[config.mk]
export PLATFORM = asap7
export DESIGN_NAME = ext_pipe
export DESIGN_NICKNAME = d
export VERILOG_FILES = /design/src/rtl/ext_pipe.sv
export SDC_FILE = /design/constraint.sdc
export NUM_CORES = 1
export LEC_CHECK = 0
export ABC_AREA = 1
export BUFFER_PORTS_ARGS = -buffer_cell BUFx2_ASAP7_75t_R
export CORE_UTILIZATION = 35
export CORNER = WC
export DETAILED_ROUTE_END_ITERATION = 7
export GPL_TIMING_DRIVEN = 0
export MAX_ROUTING_LAYER = M5
export PLACE_DENSITY_LB_ADDON = 0.3
export SLEW_MARGIN = 20
export SYNTH_ARGS = -nofsm -noshare
export SYNTH_HDL_FRONTEND = slang
export SYNTH_SLANG_ARGS = --single-unit
[constraint.sdc]
# times in ps, capacitances in fF
create_clock -name clk -period 330 [get_ports clk]
set_input_delay 33 -clock clk [delete_from_list [all_inputs] [get_ports clk]]
set_output_delay 33 -clock clk [all_outputs]
set_load 2 [all_outputs]
[src/rtl/ext_pipe.sv]
// ext_pipe: pipelined immediate extender with a 2-entry result queue (optional EXT_ERR_EN adds out_err/err_cnt)
module ext_pipe #(
  parameter int IN_W  = 16,
  parameter int OUT_W = 32,
  parameter int SHIFT = 2,
  parameter int TAG_W = 5
) (
  input  logic             clk,
  input  logic             reset_n,
  input  logic             in_valid,
  output logic             in_ready,
  input  logic [IN_W-1:0]  in_imm,
  input  logic [2:0]       in_eop,
  input  logic [TAG_W-1:0] in_tag,
  output logic             out_valid,
  input  logic             out_ready,
  output logic [OUT_W-1:0] out_data,
  output logic [TAG_W-1:0] out_tag
`ifdef EXT_ERR_EN
  ,
  output logic             out_err,
  output logic [7:0]       err_cnt
`endif
);
  logic [OUT_W-1:0] sext, zext, ext, last_data;
  logic [OUT_W-1:0] data_mem [2];
  logic [TAG_W-1:0] tag_mem [2];
  logic [TAG_W-1:0] last_tag;
  logic [1:0]       count;
  logic             wptr, rptr, push, pop, rsvd;

  assign in_ready  = (count != 2'd2) & reset_n;
  assign out_valid = (count != 2'd0);
  assign push      = in_valid & in_ready;
  assign pop       = out_valid & out_ready;
  assign rsvd      = (in_eop >= 3'd5);
  assign out_data  = out_valid ? data_mem[rptr] : last_data;
  assign out_tag   = out_valid ? tag_mem[rptr] : last_tag;

  // extension of the incoming immediate; reserved ops give zero
  always_comb begin
    sext = OUT_W'($signed(in_imm));
    zext = OUT_W'(in_imm);
    ext  = in_eop == 3'd0 ? sext :
           in_eop == 3'd1 ? zext :
           in_eop == 3'd2 ? zext << (OUT_W - IN_W) :
           in_eop == 3'd3 ? sext << SHIFT :
           in_eop == 3'd4 ? zext << SHIFT : '0;
  end

  // queue storage, written only on a real push so idle-input X never lands in state
  always_ff @(posedge clk) begin
    if (push) begin
      data_mem[wptr] <= ext;
      tag_mem[wptr]  <= in_tag;
    end
  end

  // pointers, occupancy and last-popped holding registers
  always_ff @(posedge clk or negedge reset_n) begin
    if (!reset_n) begin
      count     <= '0;
      wptr      <= 1'b0;
      rptr      <= 1'b0;
      last_data <= '0;
      last_tag  <= '0;
    end else begin
      if (push) wptr <= ~wptr;
      if (pop) begin
        rptr      <= ~rptr;
        last_data <= data_mem[rptr];
        last_tag  <= tag_mem[rptr];
      end
      count <= count + 2'(push) - 2'(pop);
    end
  end

`ifdef EXT_ERR_EN
  logic err_mem [2];

  assign out_err = out_valid & err_mem[rptr];

  // per-entry reserved-op flag travels with its result
  always_ff @(posedge clk) begin
    if (push) err_mem[wptr] <= rsvd;
  end

  // saturating count of accepted reserved-op requests
  always_ff @(posedge clk or negedge reset_n) begin
    if (!reset_n) err_cnt <= '0;
    else if (push && rsvd && err_cnt != 8'hFF) err_cnt <= err_cnt + 8'd1;
  end
`else
  logic unused_rsvd;
  assign unused_rsvd = rsvd;
`endif
endmodule

==> impl_metrics.yaml <==
critical_path:
  endpoint_kind: "output pin"
  rr_worst_depth: 10
  path_delay_family: "buffers and inverters"
  cp-start-kind: "flip-flop"
  cp_common_cell: "BUFx6f"
  critPathMaxStageDelay_ps: 101
  path_max_fanout: 10
  reg2reg_to: "data_mem[1][22]"
  worstPathArrival_ps: 463
  cpMaxStageDelayCell: "DFFASRHQNx1"
  cp.required_ps: 297
  cp_cell_sequence: "BUFx6f, BUFx12f, AND2x2, AO21x2, NAND2x1, OA21x2, BUFx6f"
  r2r_slack_ps: -102
  reg2reg_from: "count[0]"
  critPathBufInv: 3
  path_class: "flip-flop to output pin"
logic_synthesis:
  synth_top_area_cell: "DFFHQNx1"
  yosysTopAreaCellShare_pct: 24.6
  synth_area_um2: 87.8
  yosysSeqAreaShare_pct: 42.3
  synth_seq_cells: 115
  synth.distinct_cells: 25
  netlist_top_cells_area: "DFFHQNx1 (25%), DFFASRHQNx1 (18%), AO21x1 (9.4%)"
  ys_warn_count: 1
  syn_inst: 663
  synth_area_per_cell_um2: 0.132
detailed_routing:
  drt_first_pass_iters: 3
  wl_per_cell_um: 2.07
  wirelength_um: 2180
  final_antenna_net_count: 0
  drc_errors: 0
  vias: 6710
  via_per_inst: 6.38
  first_iter_violations: 89
clocking:
  cts_tree: "built"
  cts_max_path_buffers: 2
  ctsRootBufferMaster: "BUFx4"
  clock_latency_ps: 121
  clock_sinks: 115
  cts_made_buffers: 17
  path_clk_slew_ps: 21
  h-tree-depth: 4
status:
  violations: "setup timing"
  outcome: "complete, but fails checks"
job:
  cap_violations: 0
final_layout:
  area_growth_pct: 46.5
  layout.nets: 951
  final_util_pct: 52.1
  final_layout_size_suffix_gt1_share_pct: 51.7
  n_fill_cell: 1279
  diodes: 0
global_route:
  overflow: 0
  first_global_vias: 6274
  grt_max_degree: 21
  grt_pass1_wl_um: 3340
  grt.total_usage_pct: 10.9
pwr:
  vdd_ir_drop_max_mv: 7.67
  leakage_uw: 1.73
  cell_internal_pwr_uw: 1830
  seq_power_share_pct: 25.7
  p_comb_share_pct: 60.2
  swShare_pct: 32.8
  power_density_mw_per_mm2: 21200
  pwr-share-clk_pct: 14.1
  power.total_uw: 2730
  switchingPower_uw: 896
sta:
  fin_crit_sh_pct: 150
  hold_viol_final: 0
  setup_viol_count_final: 153
  rsz0062_at_grt: "true"
  drv_slew: 0
  fin_ws_ps: -166
  fmax_ghz: 2.02
  fin_crit_ps: 496
  tightestPinTransition_ps: 126
  max-slew-margin-rel_pct: 60.7
  fin_skew_ps: 7.25
worst_hold_path:
  worstHoldPathType: "input port to flip-flop"
  worstHoldStart: "in_eop[2]"
  whs_endpoint: "data_mem[0][17]"
  holdPathStages: 5
floorplan:
  start_util_pct: 35.6
  die_h_um: 17.8
  num_rows: 58
  die-area_um2: 318
  die_width_um: 17.8
  coreArea_um2: 247
  boundaryPins: 67
placed_design:
  port_buffers: 66
  routabilityCongestion: 0.577
  dp_hpwl_um: 1470
  place_ws_ps: -76.0
==> state kept, by name, indices dropped and copies added (netlist names) <==
register / flops
data_mem: 64
last_data: 32
tag_mem: 10
last_tag: 5
count: 2
rptr: 1
wptr: 1
==> metrics by stage <==
step | hold WS, ps | area [um^2] | std cells | TNS (ps)
finish | 5.62 | 129 | 1051 | -14302
global route | 1.53 | 129 | 1051 | -16282
CTS | 0.984 | 125 | 1039 | -13447
detailed placement | 30.2 | 102 | 887 | -8638
global placement | 74.5 | 102 | 885 | -17186
floorplan | 4.75 | 93.4 | 703 | -4297
==> placed cells by master, fill, tap and decap left out, types with 5 or more instances in the layout <==
master       Yosys  routed
OA21x2          65      65
BUFx2           28     119
BUFx10           0      20
OAI21x1         58      58
AND2x2          50      41
AND2x4           0       9
AND3x1          18      18
AO21x2           0      31
NOR2x2           2      38
BUFx4f           3       5
TIEHIx1          1      41
NAND2x1         48      43
AOI21x1         48      48
DFFHQNx1        74      74
DFFASRHQNx1     41      41
BUFx6f           5      70
NOR2x1          54      18
INVx1           49      46
AO21x1          94      63
BUFx12f          2      40
BUFx3           11      24
NAND2x2          2       7
==> power by group through the flow <==
| stage | combinational, uW | clock (uW) | sequential (uW) |
|---|---|---|---|
| 2_1_floorplan | 971 | 0 | 701 |
| 3_3_place_gp | 1180 | 0 | 709 |
| 3_5_place_dp | 1190 | 0 | 711 |
| 4_1_cts | 1550 | 386 | 701 |
| 5_1_grt | 1710 | 398 | 711 |
| 6_report | 1640 | 384 | 702 |
==> worst max-delay path by stage <==
stage,startpoint,to,slack [ps],depth (start not counted)
finish,rptr,out_data[23],-166,7
global route,rptr,out_data[4],-182,7
CTS,rptr,out_data[4],-170,7
detailed placement,count[1],last_data[20],-76,5
global placement,reset_n,data_mem[0][22],-189,8
floorplan,count[1],data_mem[0][18],-50,7
==> layout make-up <==
type                    count  area [um^2]  share of cell area (%)
plain buffers              45         8.12                    6.31
flip-flops and latches    115         37.1                    28.8
tie cells                  41         1.79                    1.39
repair buffers            205         23.3                    18.1
clock buffers              30         5.29                    4.11
well taps                 116         3.38                    2.63
multi-input cells         448         47.4                    36.8
inverters                  50         2.29                    1.78
clock inverters             1       0.0729                  0.0566
==> worst min-delay path: stages <==
cell     delay (ps)
BUFx2            26
OR3x2            38
AOI21x1          22
OAI21x1          18
NAND2x1          10
==> cell usage after synthesis (all sizes together) <==
cell type,n
AND3,18
NAND2,50
INV,50
TIEHI,1
OR3,3
DFFHQN,74
NOR2,56
DFFASRHQN,41
OA21,65
AOI21,48
BUF,49
AND2,50
XOR2,4
OA211,1
OAI21,58
AO21,94
NAND3,1
==> kinds of logic (layout without fill, tap and decap cells) <==
family | after synthesis | count (layout) | synth area share (%)
buffers and inverters | 99 | 331 | 7.75
AND/OR/NAND/NOR | 178 | 178 | 18.1
AO/OA/AOI/OAI | 266 | 266 | 31.1
other | 1 | 41 | 0.0498
flip-flops | 115 | 115 | 42.3
XOR/XNOR | 4 | 4 | 0.730
==> metal layers <==
metal  GRT usage, %  routed length, um  vias to the layer above
M1                -                  -                     2666
M2             19.4                910                     3742
M4             1.61                 98                       55
M7                -                  0                        -
M3             17.2               1110                      247
M6                -                  0                        0
M5             2.59                 64                        0
==> timing repair <==
| action | in CTS | in global routing |
|---|---|---|
| hold buffers | 57 | 0 |
| resized for setup | 217 | 72 |
| endpoints found under the hold margin | 115 | 0 |
| setup buffers | 51 | 20 |
| endpoints found under the setup margin | 153 | 154 |
| cloned | 14 | 3 |
| pin swaps | 8 | 25 |
No activity file was read; power rests on OpenSTA's default activity.
